### config.mk
export PLATFORM = asap7
export DESIGN_NAME = mccu_fsm
export DESIGN_NICKNAME = d
export VERILOG_FILES = /design/src/rtl/mccu_pkg.sv /design/src/rtl/mccu_decode.sv /design/src/rtl/mccu_fsm.sv
export SDC_FILE = /design/constraint.sdc
export NUM_CORES = 1
export LEC_CHECK = 0
export BUFFER_PORTS_ARGS = -buffer_cell BUFx2_ASAP7_75t_R
export CAP_MARGIN = 20
export CORE_ASPECT_RATIO = 0.8
export CORE_UTILIZATION = 46
export CORNER = TC
export CTS_CLUSTER_DIAMETER = 10
export CTS_CLUSTER_SIZE = 28
export DETAILED_ROUTE_END_ITERATION = 10
export PLACE_DENSITY = 0.78
export SETUP_SLACK_MARGIN = 15.0
export SYNTH_ARGS = -nofsm -noshare
export SYNTH_HDL_FRONTEND = slang
export SYNTH_SLANG_ARGS = --single-unit
### constraint.sdc
# times in ps, capacitances in fF
create_clock -name clk -period 390 [get_ports clk]
set_input_delay 117 -clock clk [delete_from_list [all_inputs] [get_ports clk]]
set_output_delay 117 -clock clk [all_outputs]
set_load 2 [all_outputs]
### src/rtl/mccu_pkg.sv
// Shared encodings for the multi-cycle MIPS control unit: states, opcodes,
// function fields, ALU ops, next-PC selects and the decoded-instruction record.
package mccu_pkg;

  typedef enum logic [2:0] {
    S_IF  = 3'd0,
    S_ID  = 3'd1,
    S_EXE = 3'd2,
    S_MEM = 3'd3,
    S_WB  = 3'd4
  } state_t;

  localparam logic [5:0] OP_RTYPE = 6'b000000;
  localparam logic [5:0] OP_J     = 6'b000010;
  localparam logic [5:0] OP_JAL   = 6'b000011;
  localparam logic [5:0] OP_BEQ   = 6'b000100;
  localparam logic [5:0] OP_BNE   = 6'b000101;
  localparam logic [5:0] OP_ADDI  = 6'b001000;
  localparam logic [5:0] OP_ANDI  = 6'b001100;
  localparam logic [5:0] OP_ORI   = 6'b001101;
  localparam logic [5:0] OP_XORI  = 6'b001110;
  localparam logic [5:0] OP_LUI   = 6'b001111;
  localparam logic [5:0] OP_LW    = 6'b100011;
  localparam logic [5:0] OP_SW    = 6'b101011;

  localparam logic [5:0] FN_SLL = 6'b000000;
  localparam logic [5:0] FN_SRL = 6'b000010;
  localparam logic [5:0] FN_SRA = 6'b000011;
  localparam logic [5:0] FN_JR  = 6'b001000;
  localparam logic [5:0] FN_ADD = 6'b100000;
  localparam logic [5:0] FN_SUB = 6'b100010;
  localparam logic [5:0] FN_AND = 6'b100100;
  localparam logic [5:0] FN_OR  = 6'b100101;
  localparam logic [5:0] FN_XOR = 6'b100110;

  localparam logic [3:0] ALUC_ADD = 4'b0000;
  localparam logic [3:0] ALUC_SUB = 4'b0100;
  localparam logic [3:0] ALUC_AND = 4'b0001;
  localparam logic [3:0] ALUC_OR  = 4'b0101;
  localparam logic [3:0] ALUC_XOR = 4'b0010;
  localparam logic [3:0] ALUC_LUI = 4'b0110;
  localparam logic [3:0] ALUC_SLL = 4'b0011;
  localparam logic [3:0] ALUC_SRL = 4'b0111;
  localparam logic [3:0] ALUC_SRA = 4'b1111;

  localparam logic [1:0] PC_SEQ = 2'b00;
  localparam logic [1:0] PC_BR  = 2'b01;
  localparam logic [1:0] PC_JR  = 2'b10;
  localparam logic [1:0] PC_JMP = 2'b11;

  typedef struct packed {
    logic       legal;
    logic       is_jr;
    logic       is_j;
    logic       is_jal;
    logic       is_lw;
    logic       is_sw;
    logic       is_beq;
    logic       is_bne;
    logic       aluimm;
    logic       shift;
    logic       sext;
    logic       regrt;
    logic [3:0] aluc;
  } dec_t;

  localparam dec_t DEC_NONE = '{default: 1'b0};

endpackage

### src/rtl/mccu_decode.sv
// Combinational instruction decoder: op/func to instruction-class flags and
// the ALU/datapath selects shared by the EXE and WB states.
module mccu_decode
  import mccu_pkg::*;
(
  input  logic [5:0] op,
  input  logic [5:0] func,
  output dec_t       dec
);

  // Classify the instruction; anything not listed stays at DEC_NONE (illegal).
  always_comb begin
    dec = DEC_NONE;
    case (op)
      OP_RTYPE: begin
        case (func)
          FN_ADD: begin dec.legal = 1'b1; dec.aluc = ALUC_ADD; end
          FN_SUB: begin dec.legal = 1'b1; dec.aluc = ALUC_SUB; end
          FN_AND: begin dec.legal = 1'b1; dec.aluc = ALUC_AND; end
          FN_OR:  begin dec.legal = 1'b1; dec.aluc = ALUC_OR;  end
          FN_XOR: begin dec.legal = 1'b1; dec.aluc = ALUC_XOR; end
          FN_SLL: begin dec.legal = 1'b1; dec.shift = 1'b1; dec.aluc = ALUC_SLL; end
          FN_SRL: begin dec.legal = 1'b1; dec.shift = 1'b1; dec.aluc = ALUC_SRL; end
          FN_SRA: begin dec.legal = 1'b1; dec.shift = 1'b1; dec.aluc = ALUC_SRA; end
          FN_JR:  begin dec.legal = 1'b1; dec.is_jr = 1'b1; end
          default: dec = DEC_NONE;
        endcase
      end
      OP_ADDI: begin
        dec.legal = 1'b1; dec.aluimm = 1'b1; dec.sext = 1'b1; dec.regrt = 1'b1;
        dec.aluc = ALUC_ADD;
      end
      OP_ANDI: begin dec.legal = 1'b1; dec.aluimm = 1'b1; dec.regrt = 1'b1; dec.aluc = ALUC_AND; end
      OP_ORI:  begin dec.legal = 1'b1; dec.aluimm = 1'b1; dec.regrt = 1'b1; dec.aluc = ALUC_OR;  end
      OP_XORI: begin dec.legal = 1'b1; dec.aluimm = 1'b1; dec.regrt = 1'b1; dec.aluc = ALUC_XOR; end
      OP_LUI:  begin dec.legal = 1'b1; dec.aluimm = 1'b1; dec.regrt = 1'b1; dec.aluc = ALUC_LUI; end
      OP_LW: begin
        dec.legal = 1'b1; dec.is_lw = 1'b1; dec.aluimm = 1'b1; dec.sext = 1'b1;
        dec.regrt = 1'b1; dec.aluc = ALUC_ADD;
      end
      OP_SW: begin
        dec.legal = 1'b1; dec.is_sw = 1'b1; dec.aluimm = 1'b1; dec.sext = 1'b1;
        dec.aluc = ALUC_ADD;
      end
      OP_BEQ: begin dec.legal = 1'b1; dec.is_beq = 1'b1; dec.sext = 1'b1; dec.aluc = ALUC_SUB; end
      OP_BNE: begin dec.legal = 1'b1; dec.is_bne = 1'b1; dec.sext = 1'b1; dec.aluc = ALUC_SUB; end
      OP_J:    begin dec.legal = 1'b1; dec.is_j = 1'b1; end
      OP_JAL:  begin dec.legal = 1'b1; dec.is_jal = 1'b1; end
      default: dec = DEC_NONE;
    endcase
  end

endmodule

### src/rtl/mccu_fsm.sv
// Multi-cycle MIPS control unit: IF/ID/EXE/MEM/WB sequencer with a bounded
// memory-wait watchdog. Outputs decode combinationally from state and inputs.
module mccu_fsm
  import mccu_pkg::*;
#(
  parameter int unsigned WAIT_MAX = 15
) (
  input  logic       clk,
  input  logic       rst,
  input  logic [5:0] op,
  input  logic [5:0] func,
  input  logic       z,
  input  logic       mem_rdy,
  output logic       wpc,
  output logic       wir,
  output logic       wmem,
  output logic       wreg,
  output logic       iord,
  output logic       regrt,
  output logic       m2reg,
  output logic       shift,
  output logic       aluimm,
  output logic       jal,
  output logic       sext,
  output logic [3:0] aluc,
  output logic [1:0] pcsource,
  output logic       illegal,
  output logic       timeout,
  output logic [2:0] state
);

  localparam int CW = (WAIT_MAX < 32'd1) ? 1 : $clog2(WAIT_MAX + 32'd1);
  localparam logic [CW-1:0] WAIT_LIM = CW'(WAIT_MAX);
  localparam logic [CW-1:0] CNT_ONE  = CW'(1'b1);

  state_t          state_r;
  state_t          next_s;
  logic [CW-1:0]   cnt_r;
  dec_t            dec_s;
  logic            wait_s;
  logic            wpc_s, wir_s, wmem_s, wreg_s, illegal_s, timeout_s;

  mccu_decode u_decode (
    .op   (op),
    .func (func),
    .dec  (dec_s)
  );

  assign wait_s = ((state_r == S_IF) || (state_r == S_MEM)) && !mem_rdy;

  // Next-state and control-output decode for the current state.
  always_comb begin
    next_s    = S_IF;
    wpc_s     = 1'b0;
    wir_s     = 1'b0;
    wmem_s    = 1'b0;
    wreg_s    = 1'b0;
    illegal_s = 1'b0;
    timeout_s = 1'b0;
    iord      = 1'b0;
    regrt     = 1'b0;
    m2reg     = 1'b0;
    shift     = 1'b0;
    aluimm    = 1'b0;
    jal       = 1'b0;
    sext      = 1'b0;
    aluc      = ALUC_ADD;
    pcsource  = PC_SEQ;
    case (state_r)
      S_IF: begin
        if (mem_rdy) begin
          wir_s  = 1'b1;
          wpc_s  = 1'b1;
          next_s = S_ID;
        end else if (cnt_r == WAIT_LIM) begin
          timeout_s = 1'b1;
          next_s    = S_IF;
        end else begin
          next_s = S_IF;
        end
      end
      S_ID: begin
        if (dec_s.is_j) begin
          wpc_s    = 1'b1;
          pcsource = PC_JMP;
        end else if (dec_s.is_jal) begin
          wpc_s    = 1'b1;
          pcsource = PC_JMP;
          jal      = 1'b1;
          wreg_s   = 1'b1;
        end else if (dec_s.is_jr) begin
          wpc_s    = 1'b1;
          pcsource = PC_JR;
        end else if (!dec_s.legal) begin
          illegal_s = 1'b1;
        end else begin
          next_s = S_EXE;
        end
      end
      S_EXE: begin
        aluc   = dec_s.aluc;
        aluimm = dec_s.aluimm;
        shift  = dec_s.shift;
        sext   = dec_s.sext;
        if (dec_s.is_beq || dec_s.is_bne) begin
          if ((dec_s.is_beq && z) || (dec_s.is_bne && !z)) begin
            wpc_s    = 1'b1;
            pcsource = PC_BR;
          end else begin
            wpc_s = 1'b0;
          end
        end else if (dec_s.is_lw || dec_s.is_sw) begin
          next_s = S_MEM;
        end else begin
          next_s = S_WB;
        end
      end
      S_MEM: begin
        iord = 1'b1;
        if (mem_rdy) begin
          wmem_s = dec_s.is_sw;
          next_s = dec_s.is_lw ? S_WB : S_IF;
        end else if (cnt_r == WAIT_LIM) begin
          // Watchdog abort: suppress the store so memory is left untouched.
          timeout_s = 1'b1;
        end else begin
          wmem_s = dec_s.is_sw;
          next_s = S_MEM;
        end
      end
      S_WB: begin
        wreg_s = 1'b1;
        m2reg  = dec_s.is_lw;
        regrt  = dec_s.regrt;
        aluc   = dec_s.aluc;
        aluimm = dec_s.aluimm;
        shift  = dec_s.shift;
        sext   = dec_s.sext;
      end
      default: next_s = S_IF;
    endcase
  end

  // State register and wait counter; counter restarts on every state entry or timeout.
  always_ff @(posedge clk) begin
    if (rst) begin
      state_r <= S_IF;
      cnt_r   <= {CW{1'b0}};
    end else begin
      state_r <= next_s;
      if (timeout_s || (next_s != state_r)) begin
        cnt_r <= {CW{1'b0}};
      end else if (wait_s) begin
        cnt_r <= cnt_r + CNT_ONE;
      end else begin
        cnt_r <= cnt_r;
      end
    end
  end

  assign wpc     = wpc_s     & ~rst;
  assign wir     = wir_s     & ~rst;
  assign wmem    = wmem_s    & ~rst;
  assign wreg    = wreg_s    & ~rst;
  assign illegal = illegal_s & ~rst;
  assign timeout = timeout_s & ~rst;
  assign state   = state_r;

endmodule

==> results.sh, run 1 <==
export IMPL_die_area_um2=55.2
export IMPL_m4_usage=0.0374
export IMPL_preCtsSetupSlack_ps=-33.6
export IMPL_htree_levels=1
export IMPL_synth_area_um2=13.5
export IMPL_worst_path_max_delay_cell="OR5x1"
export IMPL_die_h_um=6.85
export IMPL_cp_num_buf_inv=2
export IMPL_synthCells=131
export IMPL_ys_types=27
export IMPL_drc_errors=0
export IMPL_cts_tree="built"
export IMPL_criticalPathCategory="in -> out"
export IMPL_holdCritPathClass="reg -> reg"
export IMPL_area_growth_syn_to_layout_pct=58.5
export IMPL_yosysTopAreaCell="DFFHQNx1"
export IMPL_hold_viol=0
export IMPL_drv_slew=0
export IMPL_grt_busiest_layer="M2"
export IMPL_yosys_area_top_type_share=0.151
export IMPL_rsz0062_at_grt="yes"
export IMPL_avgSynthCellArea_um2=0.103
export IMPL_yosysWarnings=1
export IMPL_whs_path_depth=2
export IMPL_grt_pass1_wl_um=639
export IMPL_yosysSeqAreaShare=0.151
export IMPL_r2r_start="state[1]$_SDFF_PP0_"
export IMPL_routedWlPerCell_um=1.68
export IMPL_crit_chain="BUFx12f -> OR2x2 -> OR5x1 -> OR3x1 -> AOI21x1 -> OA21x2 -> BUFx3"
export IMPL_numCtsBuffers=3
export IMPL_skew_ps=2.70
export IMPL_max_freq_mhz=2450
export IMPL_p_leak_nw=23.7
export IMPL_yosys_top_cells_area="DFFHQNx1, INVx1, OA21x2"
export IMPL_seqCellArea_um2=2.06
export IMPL_r2r_cells=7
export IMPL_clock_root_buffer="BUFx2"
export IMPL_clock_latency_ps=39
export IMPL_period_minus_slack_ps=409
export IMPL_max_cap_violations=0
export IMPL_cts_buffer_depth=2
export IMPL_routed_wl_um=388
export IMPL_port_buffer_count=37
export IMPL_vias=1540
export IMPL_crit_path_max_fanout=2
export IMPL_violations="negative setup slack"
export IMPL_fin_total_pwr_uw=72.3
export IMPL_slew_headroom=0.816
export IMPL_initial_utilization=0.491
export IMPL_syn_num_nets=147
export IMPL_status="finished with violations"
export IMPL_die_x_um=8.06
export IMPL_finalSetupViolCount=13
export IMPL_multi_input_area_um2=10.4
export IMPL_ios=38
export IMPL_powerDensity_nw_per_um2=3380
export IMPL_via_per_inst=6.67
export IMPL_grt_util_all_layers=0.0870
export IMPL_core_area_um2=27.5
export IMPL_grt_pass1_vias=1482
export IMPL_crit_path_end_kind="primary output"
export IMPL_synthTopCellsByCount="INVx1, AND3x1, AND2x2, AO21x1, OA21x2"
export IMPL_place_congestion=0.516
export IMPL_fp_row_count=17
export IMPL_ys_ff_latch=7
export IMPL_drtPass1Iterations=2
export IMPL_cp_startpoint="op[5]"
export IMPL_async_flop_share=0
export IMPL_critPathRequiredTime_ps=273
export IMPL_use_m2=0.185
export IMPL_ant_nets=0
export IMPL_antenna_cells=0
export IMPL_fillers=135
export IMPL_clock_sinks=7
export IMPL_drive_above_1_share=0.604
export IMPL_synth_ff_type="DFFHQNx1"
export IMPL_synth_most_common_cell="INVx1"
export IMPL_final_nets=214
export IMPL_cp_depth=7
export IMPL_hold_path_startpoint="cnt_r[3]$_SDFFE_PP0P_"
export IMPL_clkTransAtPathRegs_ps=15
export IMPL_grt_max_degree=10
export IMPL_utilization=0.778
export IMPL_post_route_period_util=1.05
export IMPL_slowest_delay_ps=43
export IMPL_grt_overflow_total=0
export IMPL_reg2reg_slack_ps=126
export IMPL_cpLargestDelayFamily="simple AND/OR/NAND/NOR gates"
export IMPL_dp_hpwl_um=298
export IMPL_layout_setup_ws_ps=-18.6
export IMPL_peakVddDrop_mv=0.882
export IMPL_worstMarginPinSlew_ps=59.0
export IMPL_drt_iter0_markers=19
export IMPL_critPathLaunchType="input pin"
export IMPL_gr_usage_m3=0.171
export IMPL_cp_arrival_ps=292
## cell type report
class | count | share of cell area
Multi-Input combinational cell | 97 | 0.484
Timing Repair Buffer | 69 | 0.315
Sequential cell | 7 | 0.0960
Tap cell | 34 | 0.0463
Inverter | 20 | 0.0443
Clock buffer | 4 | 0.0136
## flip-flops by register name (all words and copies together) (netlist names)
signal,cells
cnt_r,4
state,3
## worst paths after layout
| path | to |
|---|---|
| max | aluc[1] |
| min | cnt_r[3]$_SDFFE_PP0P_ |
| max reg2reg | cnt_r[1]$_SDFFE_PP0P_ |
| min reg2reg | cnt_r[3]$_SDFFE_PP0P_ |
## per-layer routing
| metal | wire, um | vias up |
|---|---|---|
| M6 | 0 | 0 |
| M5 | 16 | 0 |
| M7 | 0 | - |
| M3 | 186 | 124 |
| M2 | 142 | 782 |
| M1 | - | 610 |
| M4 | 43 | 24 |
## power breakdown
part | switching (mW) | internal, mW | leakage (nW)
logic | 0.0144 | 0.0166 | 21.8
clock network | 0.00848 | 0.0103 | 0.273
registers | 0.000519 | 0.0219 | 1.60
## cell families after synthesis
kind of cell	synth area share
AND/OR/NAND/NOR	0.424
XOR/XNOR	0.0486
flip-flops	0.151
buffers and inverters	0.108
AO/OA/AOI/OAI	0.268
## worst min-delay path: stages, from the launching register on
cell and delay (ps):
DFFHQNx1 57, OAI21x1 10, AND3x2 17
## what timing repair did
item | in CTS | in global routing
hold buffers | 0 | 0
setup endpoints to repair | 17 | 17
cloned | 0 | 0
gates resized for setup | 35 | 5
pin swaps | 18 | 16
setup buffers | 8 | 2
## layout by cell type, fill, tap and decap left out, drive strengths merged
cell type / count
AND2: 8
AND3: 12
AND4: 8
AND5: 4
AO21: 8
AO221: 1
AO32: 3
AOI21: 2
AOI211: 1
BUF: 73
DFFHQN: 7
INV: 20
NAND2: 2
NOR2: 7
OA21: 8
OA211: 6
OAI21: 3
OAI22: 1
OR2: 6
OR3: 4
OR4: 5
OR5: 4
XOR2: 4
## metrics by stage
stage          cells  TNS [ps]  hold slack (ps)  cell area (um2)
6_report         231     -95.2             71.5             21.4
5_1_grt          231      -146             74.8             21.4
4_1_cts          229     -93.9             72.2             21.0
3_5_place_dp     217      -245             72.2             18.9
3_3_place_gp     217      -225             70.5             18.9
2_1_floorplan    131         0             68.5             14.2
Note: power is estimated with default switching activity, not from simulation.
==> run 2, diff against run 1 <==
==> constraint.sdc (replaced) <==
# times in ps, capacitances in fF
create_clock -name clk -period 370 [get_ports clk]
set_input_delay 111 -clock clk [delete_from_list [all_inputs] [get_ports clk]]
set_output_delay 111 -clock clk [all_outputs]
set_load 2 [all_outputs]
==> run 2 against run 1 <==
Net effect:
- the run still ends with negative setup slack unresolved
- register-to-register slack got worse by 15 ps
- combinational power grew 13%
- utilization rose by 3.6 points
- global-route usage rose by 0.21 points
==> results.sh, run 2 (same netlist as run 1, synthesis figures left out) <==
export IMPL_powerDensity_nw_per_um2=3520
export IMPL_cts_tree="built"
export IMPL_drtPass1Iterations=3
export IMPL_wl_m2_um=138
export IMPL_clock_sinks=7
export IMPL_hold_viol=0
export IMPL_clock_latency_ps=39
export IMPL_antenna_cells=0
export IMPL_numCtsBuffers=3
export IMPL_drive_above_1_share=0.635
export IMPL_skew_ps=3.30
export IMPL_final_nets=214
export IMPL_grt_pass1_wl_um=652
export IMPL_period_minus_slack_ps=400
export IMPL_utilization=0.813
export IMPL_violations="negative setup slack"
export IMPL_cp_arrival_ps=289
export IMPL_holdCritPathClass="reg -> reg"
export IMPL_worstMarginPinSlew_ps=59.5
export IMPL_grt_util_all_layers=0.0891
export IMPL_max_cap_violations=0
export IMPL_crit_path_max_fanout=2
export IMPL_p_leak_nw=24.8
export IMPL_routed_wl_m4_um=45
export IMPL_via_per_inst=6.95
export IMPL_drt_iter0_markers=9
export IMPL_crit_chain="BUFx12f -> OR2x2 -> OR5x1 -> OR3x1 -> AOI21x1 -> OA21x2 -> BUFx6f"
export IMPL_ios=38
export IMPL_clkTransAtPathRegs_ps=15
export IMPL_place_inst=221
export IMPL_rsz0062_at_grt="yes"
export IMPL_place_congestion=0.528
export IMPL_initial_utilization=0.491
export IMPL_drc_errors=0
export IMPL_grt_overflow_total=0
export IMPL_die_x_um=8.06
export IMPL_core_area_um2=27.5
export IMPL_top_layer="M5"
export IMPL_post_route_period_util=1.08
export IMPL_whs_path_depth=2
export IMPL_r2r_cells=7
export IMPL_clock_root_buffer="BUFx2"
export IMPL_fp_row_count=17
export IMPL_drv_slew=0
export IMPL_htree_levels=1
export IMPL_reg2reg_slack_ps=111
export IMPL_grt_pass1_vias=1512
export IMPL_ant_nets=0
export IMPL_rr_endpoint="cnt_r[1]$_SDFFE_PP0P_"
export IMPL_routed_wl_um=436
export IMPL_grt_max_degree=11
export IMPL_criticalPathCategory="in -> out"
export IMPL_die_area_um2=55.2
export IMPL_finalSetupViolCount=12
export IMPL_critPathLaunchType="input pin"
export IMPL_critPathRequiredTime_ps=259
export IMPL_largest_register="cnt_r"
export IMPL_status="finished with violations"
export IMPL_worst_path_max_delay_cell="OR5x1"
export IMPL_slew_headroom=0.814
export IMPL_dr_wl_m3_um=223
export IMPL_cts_buffer_depth=2
export IMPL_peakVddDrop_mv=1.16
export IMPL_die_h_um=6.85
export IMPL_vias=1605
export IMPL_layout_common_cells="BUFx3, BUFx2, INVx1, BUFx6f"
export IMPL_whs_endpoint="cnt_r[3]$_SDFFE_PP0P_"
export IMPL_r2r_start="state[1]$_SDFF_PP0_"
export IMPL_max_freq_mhz=2500
export IMPL_tns_ps=-184
export IMPL_layout_commonest_cell="BUFx3"
export IMPL_crit_path_end_kind="primary output"
export IMPL_slowest_delay_ps=46
export IMPL_port_buffer_count=37
export IMPL_area_growth_syn_to_layout_pct=65.8
export IMPL_largest_reg_flops=4
export IMPL_hold_path_startpoint="cnt_r[3]$_SDFFE_PP0P_"
export IMPL_instances_no_fill=231
export IMPL_layout_setup_ws_ps=-30.3
export IMPL_routedWlPerCell_um=1.89
export IMPL_dp_hpwl_um=305
export IMPL_hold_buffers=0
## run 2: changes by cell type in the layout (fill, tap and decap cells not counted), moves of 2 or more
cell and change:
AND5x2 +2, INVx2 +3, AND5x1 -2, INVx1 -3, BUFx3 +7, AND3x4 +2
BUFx2 -6
## run 2: cell type report
cell class / count / area [um2]
sequential: 7 / 2.04
inverter: 20 / 0.991
timing repair buffer: 69 / 6.93
tap: 34 / 0.991
fill: 115 / 5.13
multi-input combinational: 97 / 11.1
clock buffer: 4 / 0.292
## run 2: layer usage
layer  vias up  track usage
M4          34       0.0308
M1         610            -
M6           0            0
M7           -            0
M5           0       0.0473
M3         129        0.182
M2         832        0.176
## run 2: how the worst max path moves through the flow
stage / start / endpoint / slack (ps) / cells after the start
2_1_floorplan: func[5] / wpc / -1 / 6
3_3_place_gp: op[4] / aluc[1] / -36 / 7
3_5_place_dp: op[4] / aluc[1] / -39 / 7
4_1_cts: op[5] / illegal / -30 / 7
5_1_grt: op[1] / illegal / -35 / 7
6_report: op[5] / aluc[1] / -30 / 7
## run 2: through the flow
stage / total power [mW] / hold slack [ps] / setup slack, ps / cell area [um2]
after CTS: 0.0750 / 71.8 / -29.8 / 21.0
after global placement: 0.0521 / 70.5 / -36.2 / 19.1
after floorplan: 0.0431 / 68.5 / -1.04 / 14.2
after detailed placement: 0.0526 / 71.6 / -39.2 / 19.1
after global routing: 0.0807 / 74.6 / -34.8 / 22.4
final: 0.0787 / 71.4 / -30.3 / 22.4
## run 2: power by group
part | switching (mW) | total [mW] | internal, mW
registers | 0.000514 | 0.0236 | 0.0231
logic | 0.0164 | 0.0350 | 0.0186
clock network | 0.00916 | 0.0200 | 0.0109
total | 0.0261 | 0.0787 | 0.0525
## run 2: worst max-delay path, delay by kind of cell
family | cells | cell delay [ps]
AND/OR/NAND/NOR | 3 | 107
AO/OA/AOI/OAI | 2 | 41
buffers and inverters | 2 | 29
## run 2: timing repair
action	in CTS	in global routing
resized for setup	42	22
gates cloned	0	0
setup buffers	2	4
pin swaps	19	15
endpoints found under the setup margin	17	17
==> run 3, diff against run 2 <==
==> constraint.sdc (replaced) <==
# times in ps, capacitances in fF
create_clock -name clk -period 370 [get_ports clk]
set_input_delay 37 -clock clk [delete_from_list [all_inputs] [get_ports clk]]
set_output_delay 37 -clock clk [all_outputs]
set_load 2 [all_outputs]
==> run 3 against run 2 <==
Net effect:
- the flow now finishes without violations
- first-iteration DRC count rose to 2.9 times the previous value
- via count down 15%
- design area decreased by 24%
- count of clock-buffer cells in the layout stayed put
- total power decreased by 16%
- global-route usage decreased by 1.4 points
- critical path depth is 1 lower
- setup slack gained 63 ps
- largest power group is now sequential cells
==> results.sh, run 3 (same netlist as run 1, synthesis figures left out) <==
export IMPL_status="complete, no violations"
export IMPL_port_buffer_count=37
export IMPL_place_congestion=0.497
export IMPL_internal_power_uw=43.8
export IMPL_cp_arrival_ps=301
export IMPL_whs_path_depth=3
export IMPL_worstMarginPinSlew_ps=60.3
export IMPL_holdCritPathClass="in -> reg"
export IMPL_via_per_inst=6.87
export IMPL_p_leak_nw=15.6
export IMPL_tns_ps=0
export IMPL_rr_endpoint="cnt_r[3]$_SDFFE_PP0P_"
export IMPL_routedWlPerCell_um=1.70
export IMPL_grt_max_degree=12
export IMPL_largest_reg_flops=4
export IMPL_crit_path_max_fanout=7
export IMPL_final_nets=182
export IMPL_drt_iter0_markers=26
export IMPL_crit_path_end_kind="primary output"
export IMPL_instances_no_fill=199
export IMPL_core_area_um2=27.5
export IMPL_fp_row_count=17
export IMPL_postLayoutCellArea_um2=16.9
export IMPL_p_switching_uw=22.4
export IMPL_die_h_um=6.85
export IMPL_antenna_cells=0
export IMPL_period_minus_slack_ps=338
export IMPL_drive_above_1_share=0.461
export IMPL_place_inst=195
export IMPL_hold_viol=0
export IMPL_grt_util_all_layers=0.0750
export IMPL_clock_latency_ps=39
export IMPL_clock_root_buffer="BUFx2"
export IMPL_htree_levels=1
export IMPL_drc_errors=0
export IMPL_grt_pass1_wl_um=543
export IMPL_largest_register="cnt_r"
export IMPL_drtPass1Iterations=2
export IMPL_place_area_um2=16.6
export IMPL_comb_power_share=0.334
export IMPL_powerDensity_nw_per_um2=3920
export IMPL_critPathLaunchType="register"
export IMPL_hold_buffers=0
export IMPL_rsz0062_at_grt="no"
export IMPL_cts_setup_buffers=0
export IMPL_hold_path_startpoint="op[4]"
export IMPL_power_frac_seq=0.361
export IMPL_die_area_um2=55.2
export IMPL_fin_total_pwr_uw=66.2
export IMPL_ant_nets=0
export IMPL_clkPwrFrac=0.305
export IMPL_skew_ps=2.02
export IMPL_reg2reg_slack_ps=92
export IMPL_cts_resized=0
export IMPL_area_growth_syn_to_layout_pct=25.2
export IMPL_cts_tree="built"
export IMPL_post_route_period_util=0.912
export IMPL_dp_hpwl_um=277
export IMPL_layout_common_cells="BUFx2, INVx1, AND3x1"
export IMPL_cts_buffer_depth=2
export IMPL_finalSetupViolCount=0
export IMPL_vias=1368
export IMPL_numCtsBuffers=3
export IMPL_die_x_um=8.06
export IMPL_peakVddDrop_mv=0.829
export IMPL_clock_sinks=7
export IMPL_routed_wl_um=338
export IMPL_max_freq_mhz=2960
export IMPL_slew_headroom=0.812
export IMPL_ios=38
export IMPL_initial_utilization=0.491
export IMPL_p_sw_frac=0.338
export IMPL_layout_commonest_cell="BUFx2"
export IMPL_critPathRequiredTime_ps=333
export IMPL_drv_slew=0
export IMPL_r2r_cells=5
export IMPL_grt_overflow_total=0
export IMPL_clkTransAtPathRegs_ps=16
export IMPL_max_cap_violations=0
export IMPL_criticalPathCategory="reg -> out"
export IMPL_grt_pass1_vias=1266
export IMPL_r2r_start="state[0]$_SDFF_PP0_"
export IMPL_whs_endpoint="state[1]$_SDFF_PP0_"
[run 3: cell types whose count changed in the layout (fill, tap and decap cells not counted), sizes merged]
| cell | change |
|---|---|
| BUF | -32 |
[run 3: per-stage QoR]
step,util,worst slack (ps),hold WS (ps)
after floorplan,-,101,56.7
after global placement,0.604,82.0,70.5
after detailed placement,0.604,78.0,70.8
after CTS,0.614,34.2,42.9
after global routing,0.614,24.6,42.3
final,0.614,32.4,42.7
[run 3: how the worst max path moves through the flow]
stage / startpoint / end / cells past startpoint / slack (ps)
floorplan: state[0]$_SDFF_PP0_ / timeout / 5 / 101
global placement: state[0]$_SDFF_PP0_ / timeout / 6 / 82
detailed placement: state[0]$_SDFF_PP0_ / timeout / 6 / 78
CTS: state[0]$_SDFF_PP0_ / timeout / 6 / 34
global route: state[1]$_SDFF_PP0_ / timeout / 6 / 25
finish: state[0]$_SDFF_PP0_ / timeout / 6 / 32
[run 3: cell type report]
class / instances / area (um2)
fill: 172 / 10.6
multi-input combinational: 97 / 10.0
timing repair buffer: 37 / 2.70
sequential: 7 / 2.04
tap: 34 / 0.991
inverter: 20 / 0.875
clock buffer: 4 / 0.292
[run 3: worst max-delay path: stages (launching register included)]
cell	delay, ps
DFFHQNx1	73
XOR2x1	37
OR5x1	64
OR3x1	36
OR2x2	24
INVx1	7
BUFx2	20
[run 3: power groups by stage]
stage                     Combinational (mW)  Clock (mW)  Sequential [mW]
after global placement                0.0217           0           0.0246
after detailed placement              0.0220           0           0.0246
after floorplan                       0.0164           0           0.0245
final                                 0.0221      0.0202           0.0239
after CTS                             0.0221      0.0198           0.0239
after global routing                  0.0230      0.0212           0.0239
[run 3: per-layer routing]
layer | vias up | global-route usage | routed length (um)
M5 | 0 | 0.0380 | 19
M7 | - | 0 | 0
M6 | 0 | 0 | 0
M3 | 106 | 0.128 | 145
M4 | 21 | 0.0455 | 49
M2 | 695 | 0.160 | 124
M1 | 546 | - | -
